[src/rtl/sc_program_loader.sv]
// Boot loader for the single-cycle MIPS core: receives a length-prefixed, XOR-checked byte
// stream and writes big-endian words into instruction memory. After that it releases the core.
module sc_program_loader #(
  parameter int ADDR_WIDTH = 8,
  parameter int MAX_WORDS  = 256
) (
  input  logic                  clk,
  input  logic                  reset,
  input  logic                  load,
  input  logic [7:0]            in_data,
  input  logic                  in_valid,
  output logic                  in_ready,
  output logic                  imem_we,
  output logic [ADDR_WIDTH-1:0] imem_addr,
  output logic [31:0]           imem_wdata,
  output logic                  cpu_enable,
  output logic                  busy,
  output logic                  error
);

  typedef enum logic [2:0] {
    S_HDR_HI,
    S_HDR_LO,
    S_DATA,
    S_CHK,
    S_RUN,
    S_ERROR
  } state_e;

  localparam logic [16:0] MAX_LEN = 17'(MAX_WORDS);

  state_e                state_q, state_d;
  logic [15:0]           len_q, len_d;
  logic [ADDR_WIDTH:0]   word_idx_q, word_idx_d;
  logic [1:0]            byte_idx_q, byte_idx_d;
  logic [23:0]           word_buf_q, word_buf_d;
  logic [7:0]            chk_q, chk_d;
  logic                  imem_we_q, imem_we_d;
  logic [ADDR_WIDTH-1:0] imem_addr_q, imem_addr_d;
  logic [31:0]           imem_wdata_q, imem_wdata_d;
  logic                  cpu_enable_q, cpu_enable_d;
  logic                  busy_q, busy_d;
  logic                  error_q, error_d;

  logic loading;
  logic accept;

  assign loading  = (state_q == S_HDR_HI) || (state_q == S_HDR_LO) ||
                    (state_q == S_DATA)   || (state_q == S_CHK);
  assign in_ready = loading && !load;
  assign accept   = in_valid && in_ready;

  always_comb begin
    // NOTE: every signal gets its hold value first so no path through the case leaves a latch.
    state_d      = state_q;
    len_d        = len_q;
    word_idx_d   = word_idx_q;
    byte_idx_d   = byte_idx_q;
    word_buf_d   = word_buf_q;
    chk_d        = chk_q;
    imem_we_d    = 1'b0;
    imem_addr_d  = imem_addr_q;
    imem_wdata_d = imem_wdata_q;

    if (load) begin
      state_d    = S_HDR_HI;
      len_d      = '0;
      word_idx_d = '0;
      byte_idx_d = '0;
      word_buf_d = '0;
      chk_d      = '0;
    end else if (accept) begin
      unique case (state_q)
        S_HDR_HI: begin
          len_d   = {in_data, len_q[7:0]};
          state_d = S_HDR_LO;
        end
        S_HDR_LO: begin
          len_d = {len_q[15:8], in_data};
          if (len_d == 16'd0 || {1'b0, len_d} > MAX_LEN) state_d = S_ERROR;
          else                                           state_d = S_DATA;
        end
        S_DATA: begin
          chk_d      = chk_q ^ in_data;
          byte_idx_d = byte_idx_q + 2'd1;
          word_buf_d = {word_buf_q[15:0], in_data};
          // Last byte of a word: issue the write next cycle from the registered strobe.
          if (byte_idx_q == 2'd3) begin
            imem_we_d    = 1'b1;
            imem_addr_d  = word_idx_q[ADDR_WIDTH-1:0];
            imem_wdata_d = {word_buf_q, in_data};
            word_idx_d   = word_idx_q + 1'b1;
            if (16'(word_idx_q) == len_q - 16'd1) state_d = S_CHK;
          end
        end
        S_CHK: begin
          state_d = (in_data == chk_q) ? S_RUN : S_ERROR;
        end
        default: ;
      endcase
    end

    cpu_enable_d = (state_d == S_RUN);
    error_d      = (state_d == S_ERROR);
    busy_d       = (state_d == S_HDR_HI) || (state_d == S_HDR_LO) ||
                   (state_d == S_DATA)   || (state_d == S_CHK);
  end

  // NOTE: state is updated only with non-blocking assignments so every flop samples pre-edge values.
  always_ff @(posedge clk or negedge reset) begin
    if (!reset) begin
      state_q      <= S_HDR_HI;
      len_q        <= '0;
      word_idx_q   <= '0;
      byte_idx_q   <= '0;
      word_buf_q   <= '0;
      chk_q        <= '0;
      imem_we_q    <= 1'b0;
      imem_addr_q  <= '0;
      imem_wdata_q <= '0;
      cpu_enable_q <= 1'b0;
      busy_q       <= 1'b0;
      error_q      <= 1'b0;
    end else begin
      state_q      <= state_d;
      len_q        <= len_d;
      word_idx_q   <= word_idx_d;
      byte_idx_q   <= byte_idx_d;
      word_buf_q   <= word_buf_d;
      chk_q        <= chk_d;
      imem_we_q    <= imem_we_d;
      imem_addr_q  <= imem_addr_d;
      imem_wdata_q <= imem_wdata_d;
      cpu_enable_q <= cpu_enable_d;
      busy_q       <= busy_d;
      error_q      <= error_d;
    end
  end

  assign imem_we    = imem_we_q;
  assign imem_addr  = imem_addr_q;
  assign imem_wdata = imem_wdata_q;
  assign cpu_enable = cpu_enable_q;
  assign busy       = busy_q;
  assign error      = error_q;

endmodule
[config.mk]
export PLATFORM = ihp-sg13g2
export DESIGN_NAME = sc_program_loader
export DESIGN_NICKNAME = d
export VERILOG_FILES = /design/src/rtl/sc_program_loader.sv
export SDC_FILE = /design/constraint.sdc
export NUM_CORES = 1
export LEC_CHECK = 0
export ABC_AREA = 1
export BUFFER_PORTS_ARGS = -buffer_cell sg13g2_buf_2
export CORE_MARGIN = 25
export CORE_UTILIZATION = 50
export CTS_CLUSTER_SIZE = 8
export DETAILED_ROUTE_END_ITERATION = 8
export GPL_ROUTABILITY_DRIVEN = 0
export GPL_TIMING_DRIVEN = 0
export PLACE_DENSITY = 0.69
export SKIP_CTS_REPAIR_TIMING = 1
export SYNTH_ARGS = -nofsm -noshare
export SYNTH_HDL_FRONTEND = slang
export SYNTH_SLANG_ARGS = --single-unit
[constraint.sdc]
create_clock -name clk -period 4.8 [get_ports clk]
set_clock_uncertainty 0.2 [all_clocks]
set_input_delay 1.44 -clock clk [delete_from_list [all_inputs] [get_ports clk]]
set_output_delay 1.44 -clock clk [all_outputs]
set_load 0.05 [all_outputs]
Yosys cells after proc, flatten, opt, wreduce, memory -nomap -nowiden

Cells that the tools add are included.

Output and inout port bits: 45
Input bits: 12
Register bits: 106
Word-level logic and storage cells: 82

Eq/ne operators: 13
Bitwise logic cells: 2
Add/subtract/negate cells: 3
$lt $le $gt $ge: 1
Muxes and demuxes: 27
Reduce and logical (&&, ||, !) cells: 23

Operator list:

| operator              | number |
|---|---|
| $mux 24               | 3 |
| $mux 9                | 4 |
| $mux 16               | 2 |
| $pmux 16 s2           | 1 |
| $mux 8                | 3 |
| $eq 9x16->1           | 1 |
| $gt 16x9->1 const B   | 1 |
| $logic_not 16->1      | 1 |
| $sub 16x1->16 const B | 1 |
| $mux 3                | 5 |
| $eq 3x2->1 const B    | 4 |
| $pmux 3 s4            | 1 |
| $reduce_bool 2->1     | 5 |
| $add 9x1->9 const B   | 1 |
| $reduce_and 3->1      | 3 |
| $eq 8x8->1            | 1 |
| $xor 8x8->8           | 1 |
| $logic_or 1x1->1      | 7 |
| $eq 3x1->1 const B    | 2 |
| $eq 3x3->1 const B    | 2 |
| $logic_not 3->1       | 2 |
| $mux 2                | 3 |
| $mux 1                | 5 |
| $ne 2x2->1 const B    | 2 |
| other kinds (7)       | 8 |

Logic depth before layout (Yosys ltp)

Gate-level depths: netlist of the first run.

Depth after elaboration: 12
Mapped depth: 14
Depth with buffers taken out: 14

Worst setup path before layout of the first run

OpenSTA, ideal clock, no wires.

Path kind: input -> output
Start point: in load
End point: out in_ready
Path buffers: 0
Cell stages on the path: 1
Slack: 1543 ps
Data required time: 3160 ps
Arrival time: 1617 ps
Cells stage by stage: nor2_2

Word-level cells in the longest chain between the ends: 2

RTL lines:

| what               | line | text |
|---|---|---|
| start: declaration | 9    | `input logic load,` |
| $logic_not 1->1    | 50   | `assign in_ready = loading && !load;` |
| $logic_and 1x1->1  | 50   |  |
| end: declaration   | 12   | `output logic in_ready,` |

Every way passes these cells.

Final worst setup path of the first run

Same ends and word-level chain as after synthesis.

==> results by group, run 1 <==
Run status
  – Run status: finished with violations
  – Failing checks: max-fanout violations

Timing
  – Total negative slack: 0 ps
  – Unrepaired setup endpoints after global routing: no
  – Final min period: 3360 ps
  – Final period util: 70.1%
  – Final hold vios: 0
  – Fin. max-slew vios: 0
  – Actual slew at the worst max-slew pin: 303 ps
  – Max-fanout violation count: 1
  – Final WS setup: 1440 ps
  – Max frequency: 0.297 GHz
  – Slew HR: 87.9%
  – Final count of negative-setup-slack endpoints: 0

Placement
  – Post-DP HPWL: 12,900 µm
  – Dpl cells: 633
  – I/O Buffers: 56
  – Dpl ws: 1430 ps

Detailed routing
  – DRC violations left: 0
  – DR pass1 iterations: 4
  – Detail Route Antenna Nets: 0
  – Routed wire length: 16,100 µm
  – Vias: 3,875
  – Vias per inst: 5.91
  – Post-DR wirelength/cell: 24.6 µm
  – Iter 0 DRT Violations: 147

Clocking
  – CTS tree: done
  – CTS Buf Count: 17
  – CTS Buffer Depth: 2
  – Clock Latency Late Sink: 340 ps
  – H-tree levels: 4
  – Clk slew on worst S/H paths: 40 ps
  – CTS Sinks: 106
  – Root Driver: buf_4

Logic synthesis
  – #FFs+latches synth: 106
  – Mapped Nets: 553
  – Cells after synthesis: 541
  – Library cells used by synthesis: 23
  – Compound-gate portion of the synthesized area: 9.32%
  – Mean area per synthesized cell: 16.2 µm²
  – Synth Flop Type: dfrbpq_1
  – Post-Syn Area: 0.00874 mm²
  – XOR/XNOR share of the synthesized area: 1.83%
  – YS warnings: 1
  – Mux cell area share after synthesis: 1.66%
  – Largest family of logic cells by synthesized area: simple AND/OR/NAND/NOR gates
  – Simple-gate share of the synthesized area: 21.4%
  – Sequential-to-total area share from yosys stat: 59.4%

Power
  – VDD IR-drop max: 0.00236 V
  – LEAKAGE: 0.476 µW
  – Total Power: 1860 µW
  – Power density cells: 188 mW/mm²

Die
  – Core area: 0.0169 mm²
  – Row count: 34
  – DIE WIDTH: 182 µm
  – Die area: 0.0332 mm²
  – Ports: 57
  – Die Y: 182 µm
  – Tap Count: 0
  – Starting Density: 51.7%

GRT
  – GRT Resource Usage Total: 6.83%
  – Total congestion overflow: 0
  – Largest net degree at the start of global routing: 17
  – Vias in the first global route: 4,105
  – Initial antenna violation count: 0
  – Wire length of the first global-routing pass: 26,300 µm

Final layout
  – Layout area overhead: 13.7%
  – Commonest non-fill, non-tap cell in the layout: nand2_1
  – Ratio of cells with drive above 1 in the final layout: 13.4%
  – Fill count: 946
  – Final net count: 664
  – Finished Layout Cells: 656
  – Commonest non-fill, non-tap cells in the layout: nand2_1 (119), dfrbpq_1 (106), inv_1 (77)
  – Antenna cells: 0

Critical path
  – Arr. time, crit path: 1720 ps
  – Crit end category: output pin
  – Startpoint Class: primary input
  – CP max FO: 4
  – Worst EP required: 3160 ps
  – CP Class: primary input to output pin

Flow run
  – Number of max-cap violations: 0

Worst hold path
  – Min-delay worst type: flop to flop
[cells in the mapped netlist (6+ instances only)]
cell	n	share of area [%]
a21oi_1	20	2.1
buf_1	17	1.4
xor2_1	8	1.3
dfrbpq_1	106	59
mux2_1	8	1.7
nand3_1	25	2.6
o21ai_1	67	7.0
inv_1	71	4.4
nor3_1	15	1.6
nor2_1	51	4.2
nand2_1	119	9.9
nor2_2	6	0.75
[sequential cells by signal, summed over array words and instances (netlist names)]
signal,cells
word_buf_q,24
cpu_enable,1
imem_we,1
word_idx_q,9
imem_addr,8
busy,1
byte_idx_q,2
chk_q,8
len_q,16
error,1
state_q,3
imem_wdata,32
[area by class of cell]
cell class	instances	area [µm²]	area share (%)
Multi-Input combinational cell	343	2990	30.1
Inverter	74	415	4.18
Clock inverter	6	32.7	0.329
Sequential cell	106	5190	52.3
Clock buffer	17	392	3.94
Timing Repair Buffer	92	769	7.74
Buffer	18	147	1.48
[power by group]
group          total [µW]  internal [µW]  switching [µW]
Combinational         152           46.1             105
Clock                 468            255             212
Sequential           1240           1230            13.0
Total                1860           1530             331
[worst paths after layout]
kind / start / to / slack, ps / depth (start not counted)
worst max-delay path: load / in_ready / 1440 / 3
max in group asynchronous: reset / word_buf_q[13]$_DFFE_PN0P_ / 2500 / 5
worst min register to register: byte_idx_q[1]$_DFFE_PN0P_ / byte_idx_q[1]$_DFFE_PN0P_ / 90 / 2
worst max register to register: state_q[2]$_DFF_PN0_ / imem_wdata[31]$_DFFE_PN0P_ / 3060 / 9
worst min-delay path: byte_idx_q[1]$_DFFE_PN0P_ / byte_idx_q[1]$_DFFE_PN0P_ / 90 / 2
min in group asynchronous: reset / state_q[2]$_DFF_PN0_ / 1240 / 2
[routing by layer]
metal | global-route usage (%) | part of all wire [%] | up-vias | routed length, µm
Metal1 | - | - | 2045 | -
Metal4 | 0 | 1.6 | 0 | 257
Metal5 | 0 | 0 | - | 0
Metal2 | 17.2 | 54 | 1794 | 8690
Metal3 | 10.8 | 45 | 36 | 7200
[through the flow]
step	util (%)	instance area [µm²]	hold slack, ps
2_1_floorplan	-	8740	64.6
3_3_place_gp	54.7	9250	74.6
3_5_place_dp	56.3	9510	75.9
4_1_cts	58.8	9940	86.2
5_1_grt	58.8	9940	106
6_report	58.8	9940	86.8
[cells by family after synthesis]
| logic type | Yosys count |
|---|---|
| AO/OA/AOI/OAI | 89 |
| XOR/XNOR | 11 |
| buffers and inverters | 92 |
| flip-flops | 106 |
| multiplexers | 8 |
| AND/OR/NAND/NOR | 235 |
[critical path, stage by stage]
cell and delay, ps:
buf_2 80, nor2_2 50, buf_2 150
(Power assumes the default switching activity.)
==> run 2: changes to the inputs <==
--- a/config.mk
+++ b/config.mk
@@ -13,7 +13,7 @@
 export DETAILED_ROUTE_END_ITERATION = 8
 export GPL_ROUTABILITY_DRIVEN = 0
 export GPL_TIMING_DRIVEN = 0
-export PLACE_DENSITY = 0.69
+export PLACE_DENSITY = 0.72
 export SKIP_CTS_REPAIR_TIMING = 1
 export SYNTH_ARGS = -nofsm -noshare
 export SYNTH_HDL_FRONTEND = slang
==> constraint.sdc (replaced) <==
create_clock -name clk -period 3 [get_ports clk]
set_clock_uncertainty 0.2 [all_clocks]
set_input_delay 0.9 -clock clk [delete_from_list [all_inputs] [get_ports clk]]
set_output_delay 0.9 -clock clk [all_outputs]
set_load 0.05 [all_outputs]
==> run 2 against run 1 <==
Net effect:
- the flow still finishes with violations (max-fanout violations)
- total power is 60% higher
- worst setup slack worse by 730 ps
- clock-buffer cell count stayed put
- highest routed layer unchanged
- critical path depth stayed put
- clock power is 59% higher
- first-iteration DRC count is 32% higher
- final cell count stayed put
- wire length is 1.6% higher
- sequential share of layout area stayed put
- die area stayed put
- via count is 1.2% higher
- global-route usage hardly changed
==> results by group, run 2 (synthesis results as in run 1) <==
Worst hold path
  – Min-delay worst type: flop to flop (unchanged)
  – WHS Path Cells: 2 (unchanged)

Final layout
  – Fill count: 893 (was 946)
  – Finished Layout Cells: 656 (unchanged)
  – Commonest non-fill, non-tap cell in the layout: nand2_1 (unchanged)
  – Final Instance Area: 0.00994 mm² (unchanged)
  – Layout area overhead: 13.7% (unchanged)
  – Max reg flops: 32 (unchanged)
  – Multi-input logic area: 0.00299 mm² (unchanged)
  – Final net count: 664 (unchanged)
  – Antenna cells: 0 (unchanged)
  – Commonest non-fill, non-tap cells in the layout: nand2_1 (119), dfrbpq_1 (106), inv_1 (77) (unchanged)
  – Ratio of cells with drive above 1 in the final layout: 13.4% (unchanged)
  – Reg area: 0.00519 mm² (unchanged)

Die
  – Starting Density: 51.7% (unchanged)
  – Die area: 0.0332 mm² (unchanged)
  – DIE WIDTH: 182 µm (unchanged)
  – Ports: 57 (unchanged)
  – Core area: 0.0169 mm² (unchanged)
  – Tap Count: 0 (unchanged)
  – Row count: 34 (unchanged)
  – Die Y: 182 µm (unchanged)

Placement
  – Dpl ws: 477 ps (was 1430 ps)
  – Post-DP HPWL: 13,000 µm (was 12,900 µm)
  – DP Area: 0.00951 mm² (unchanged)
  – I/O Buffers: 56 (unchanged)
  – Dpl cells: 633 (unchanged)

GRT
  – Largest net degree at the start of global routing: 17 (unchanged)
  – GRT Resource Usage Total: 6.85% (was 6.83%)
  – Wire length of the first global-routing pass: 26,000 µm (was 26,300 µm)
  – Vias in the first global route: 3,981 (was 4,105)
  – Total congestion overflow: 0 (unchanged)
  – Initial antenna violation count: 0 (unchanged)

Clocking
  – Clk slew on worst S/H paths: 30 ps (was 40 ps)
  – CTS Buf Count: 17 (unchanged)
  – CTS tree: done (unchanged)
  – Clock Latency Late Sink: 340 ps (about the same)
  – CTS Sinks: 106 (unchanged)
  – Root Driver: buf_4 (unchanged)
  – H-tree levels: 4 (unchanged)
  – CTS Buffer Depth: 2 (unchanged)

Power
  – Power density cells: 300 mW/mm² (was 188 mW/mm²)
  – LEAKAGE: 0.488 µW (was 0.476 µW)
  – VDD IR-drop max: 0.00324 V (was 0.00236 V)

Run status
  – Failing checks: max-fanout violations (unchanged)
  – Run status: finished with violations (unchanged)

Detailed routing
  – Iter 0 DRT Violations: 194 (was 147)
  – DRC violations left: 0 (unchanged)
  – Post-DR wirelength/cell: 25.0 µm (was 24.6 µm)
  – Vias: 3,920 (was 3,875)
  – DR pass1 iterations: 4 (unchanged)
  – Detail Route Antenna Nets: 0 (unchanged)
  – Routed wire length: 16,400 µm (was 16,100 µm)
  – Vias per inst: 5.98 (was 5.91)

Timing
  – Actual slew at the worst max-slew pin: 332 ps (was 303 ps)
  – Final hold vios: 0 (unchanged)
  – Final min period: 2290 ps
  – Fin. max-slew vios: 0 (unchanged)
  – Final WS setup: 708 ps (was 1440 ps)
  – Final count of negative-setup-slack endpoints: 0 (unchanged)
  – Unrepaired setup endpoints after global routing: no (unchanged)
  – Total negative slack: 0 ps (unchanged)
  – Max-fanout violation count: 1 (unchanged)
  – Final period util: 76.4%
  – Slew HR: 86.8% (was 87.9%)
  – Max frequency: 0.436 GHz
  – Fin Hold WS: 88.6 ps (was 86.8 ps)

Flow run
  – Number of max-cap violations: 0 (unchanged)

Critical path
  – Arr. time, crit path: 1190 ps (was 1720 ps)
  – CP Class: primary input to output pin (unchanged)
  – Startpoint Class: primary input (unchanged)
  – CP max FO: 4 (unchanged)
  – Reg2Reg Depth: 9 (unchanged)
  – Crit end category: output pin (unchanged)
  – Worst EP required: 1900 ps (was 3160 ps)
## run 2: layout make-up
cell class              instances  share of cell area [%]
plain buffers                  18                    1.48
clock buffers                  17                    3.94
clock inverters                 6                   0.329
inverters                      74                    4.18
multi-input cells             343                    30.1
flip-flops and latches        106                    52.3
repair buffers                 92                    7.74
## run 2: metrics by stage
stage | utilization (%) | total power (µW)
final | 58.8 | 2980
after global routing | 58.8 | 3070
after CTS | 58.8 | 2990
after detailed placement | 56.3 | 2260
after global placement | 54.7 | 2240
after floorplan | - | 2160
## run 2: critical path: stages
cell and delay [ps]:
buf_2 80, nor2_2 60, buf_2 150
## run 2: worst paths after layout
check | from | endpoint | slack (ps)
worst min register to register | imem_wdata[8]$_DFFE_PN0P_ | imem_wdata[8]$_DFFE_PN0P_ | 90
min in group asynchronous | reset | word_idx_q[7]$_DFFE_PN0P_ | 720
worst max-delay path | load | in_ready | 710
max in group asynchronous | reset | imem_wdata[27]$_DFFE_PN0P_ | 1340
worst max register to register | state_q[2]$_DFF_PN0_ | imem_wdata[24]$_DFFE_PN0P_ | 1230
worst min-delay path | imem_wdata[8]$_DFFE_PN0P_ | imem_wdata[8]$_DFFE_PN0P_ | 90
## run 2: routing by layer
layer | wire length, µm | vias to the layer above | global-route usage (%)
Metal4 | 426 | 0 | 0
Metal1 | - | 2045 | -
Metal2 | 8850 | 1792 | 17.6
Metal3 | 7140 | 83 | 10.6
Metal5 | 0 | - | 0
## run 2: power by group
part / switching, µW / internal (µW) / total, µW
logic: 170 / 73.8 / 244
clock network: 334 / 409 / 743
registers: 21.3 / 1970 / 1990
total: 525 / 2450 / 2980
==> run 3: changes to the inputs <==
==> constraint.sdc (replaced) <==
create_clock -name clk -period 1.9 [get_ports clk]
set_clock_uncertainty 0.2 [all_clocks]
set_input_delay 0.57 -clock clk [delete_from_list [all_inputs] [get_ports clk]]
set_output_delay 0.57 -clock clk [all_outputs]
set_load 0.05 [all_outputs]
==> run 3 against run 2 <==
Net effect:
- the run still ends with max-fanout violations unresolved
- highest routed layer unchanged
- total power up 58%
- die area unchanged
- critical path depth is 11 higher
- global-route usage grew 0.14 points
- utilization rose by 0.14 points
- largest power group unchanged
==> results by group, run 3 (synthesis results as in run 1) <==
Placement
  – Post-DP HPWL: 13,200 µm (was 13,000 µm)
  – I/O Buffers: 56 (unchanged)

Run status
  – Run status: finished with violations (unchanged)
  – Failing checks: max-fanout violations (unchanged)

Critical path
  – Worst EP required: 1910 ps (was 1900 ps)
  – FF-to-FF setup slack: 210 ps (was 1230 ps)
  – Startpoint Class: primary input (unchanged)
  – Max stage delay cell, worst path: nor2_2 (was buf_2)
  – Reg-to-reg endpoint: error$_DFF_PN0_ (was imem_wdata[24]$_DFFE_PN0P_)
  – Arr. time, crit path: 1700 ps (was 1190 ps)
  – Crit path top cell by count: nor2_2 (was buf_2)
  – CP max FO: 8 (was 4)
  – Crit-path max cell delay: 110 ps (was 150 ps)
  – CP Class: primary input to flop (was primary input to output pin)
  – Reg2Reg Depth: 12 (was 9)
  – Crit end category: flop (was output pin)
  – Worst-path cell chain: buf_2 > nor2_2 > nand2_2 > nor2_2 > inv_4 > nor2_2 > buf_8 > nand2_2 > nor2_2 > nand2_2 > nor2_2 > nand2_2 > xnor2_1 > nor2_1 (was buf_2 > nor2_2 > buf_2)
  – Worst r2r src: len_q[0]$_DFFE_PN0P_ (was state_q[2]$_DFF_PN0_)

Worst hold path
  – Min-delay worst type: flop to flop (unchanged)
  – Hold Crit Start: imem_wdata[15]$_DFFE_PN0P_ (was imem_wdata[8]$_DFFE_PN0P_)
  – WHS Endpoint: imem_wdata[15]$_DFFE_PN0P_ (was imem_wdata[8]$_DFFE_PN0P_)
  – WHS Path Cells: 2 (unchanged)

Timing
  – Final period util: 88.9%
  – Actual slew at the worst max-slew pin: 368 ps (was 332 ps)
  – Final hold vios: 0 (unchanged)
  – Max-fanout violation count: 1 (unchanged)
  – Slew HR: 85.3% (was 86.8%)
  – Fin. max-slew vios: 0 (unchanged)
  – Final min period: 1690 ps
  – Final count of negative-setup-slack endpoints: 0 (unchanged)
  – Max frequency: 0.592 GHz
  – Total negative slack: 0 ps (unchanged)

GRT
  – GR Util Metal3: 10.3% (was 10.6%)
  – GRT Resource Usage Total: 7.00% (was 6.85%)
  – Initial antenna violation count: 0 (unchanged)
  – Largest net degree at the start of global routing: 17 (unchanged)
  – Metal4 GRT Util: 0% (unchanged)
  – Total congestion overflow: 0 (unchanged)
  – Top Usage Layer GRT: Metal2 (unchanged)
  – Vias in the first global route: 4,064 (was 3,981)
  – Metal2 Track Usage GR: 18.6% (was 17.6%)
  – Wire length of the first global-routing pass: 26,800 µm (was 26,000 µm)

Die
  – Row count: 34 (unchanged)
  – Tap Count: 0 (unchanged)
  – Die Y: 182 µm (unchanged)
  – Ports: 57 (unchanged)
  – DIE WIDTH: 182 µm (unchanged)
  – Starting Density: 51.7% (unchanged)
  – Die area: 0.0332 mm² (unchanged)
  – Core area: 0.0169 mm² (unchanged)

Power
  – Cell-internal power: 3870 µW (was 2450 µW)
  – Clock power share: 24.8% (was 24.9%)
  – Sw Share: 17.5% (was 17.6%)
  – Total Power: 4700 µW (was 2980 µW)
  – VDD IR-drop max: 0.00627 V (was 0.00324 V)
  – Combinational power share: 8.3% (was 8.2%)
  – LEAKAGE: 0.481 µW (was 0.488 µW)
  – NetSw: 824 µW (was 525 µW)
  – Power density cells: 472 mW/mm² (was 300 mW/mm²)
  – Reg power frac: 66.9% (about the same)

Clocking
  – Clk slew on worst S/H paths: 40 ps (was 30 ps)
  – Clock Latency Late Sink: 340 ps (about the same)
  – CTS Buffer Depth: 2 (unchanged)
  – CTS Sinks: 106 (unchanged)
  – CTS tree: done (unchanged)
  – H-tree levels: 4 (unchanged)
  – CTS Buf Count: 17 (unchanged)
  – Root Driver: buf_4 (unchanged)

Final layout
  – Ratio of cells with drive above 1 in the final layout: 13.8% (was 13.4%)
  – Layout area overhead: 13.9% (was 13.7%)
  – Final net count: 666 (was 664)
  – Commonest non-fill, non-tap cell in the layout: nand2_1 (unchanged)
  – Commonest non-fill, non-tap cells in the layout: nand2_1 (118), dfrbpq_1 (106), inv_1 (77) (was nand2_1 (119), dfrbpq_1 (106), inv_1 (77))
  – Final Util: 58.9% (was 58.8%)
  – Max reg flops: 32 (unchanged)
  – Antenna cells: 0 (unchanged)

Detailed routing
  – Vias: 3,908 (was 3,920)
  – DRC violations left: 0 (unchanged)
  – Iter 0 DRT Violations: 216 (was 194)
  – Routed wire length: 16,700 µm (was 16,400 µm)
  – Post-DR wirelength/cell: 25.4 µm (was 25.0 µm)
  – DR pass1 iterations: 4 (unchanged)
  – Vias per inst: 5.94 (was 5.98)
  – Detail Route Antenna Nets: 0 (unchanged)

Flow run
  – Number of max-cap violations: 0 (unchanged)
[run 3: changes by cell type in the layout (fill, tap and decap cells not counted)]
cell     delta
buf_1       +1
buf_2       +1
nor2_1      -1
nor2_2      +1
nand2_1     -1
nand2_2     +1
[run 3: area by class of cell]
class,count,area (µm²)
multi-input cells,343,2990
clock inverters,6,32.7
plain buffers,18,147
inverters,74,415
repair buffers,94,786
clock buffers,17,392
fillers,911,6940
flip-flops and latches,106,5190
[run 3: per-stage QoR]
step | instances | area (µm²) | hold WS [ps] | setup slack [ps]
6_report | 658 | 9960 | 88.1 | 211
3_5_place_dp | 633 | 9510 | 82.0 | -234
4_1_cts | 656 | 9940 | 93.5 | 124
3_3_place_gp | 597 | 9250 | 75.1 | -390
5_1_grt | 658 | 9960 | 103 | -3.09
2_1_floorplan | 541 | 8750 | 64.6 | -57.6
[run 3: worst max-delay path by stage]
stage / startpoint / endpoint / slack (ps) / cells after the start
floorplan: load / word_idx_q[8]$_DFFE_PN0P_ / -60 / 13
global placement: reset / imem_wdata[28]$_DFFE_PN0P_ / -390 / 1
detailed placement: load / imem_wdata[28]$_DFFE_PN0P_ / -230 / 10
CTS: state_q[2]$_DFF_PN0_ / imem_wdata[28]$_DFFE_PN0P_ / 120 / 9
global route: len_q[1]$_DFFE_PN0P_ / error$_DFF_PN0_ / -3 / 11
finish: load / word_idx_q[8]$_DFFE_PN0P_ / 210 / 14
[run 3: routing by layer]
metal,vias up,wire (µm)
Metal1,2046,-
Metal2,1767,9100
Metal3,95,6970
Metal4,0,628
Metal5,-,0
[run 3: power by group through the flow]
stage	Combinational [µW]	Clock (µW)	Sequential (µW)
after floorplan	182	0	3230
after global placement	357	0	3180
after detailed placement	385	0	3180
after CTS	387	1190	3140
after global routing	434	1260	3150
final	390	1160	3140
[run 3: worst max-delay path: cells and delay by family]
kind / cells / cell delay [ps]
and+or+nand+nor: 10 / 790
buffers and inverters: 3 / 250
xor gates and xnor gates: 1 / 100
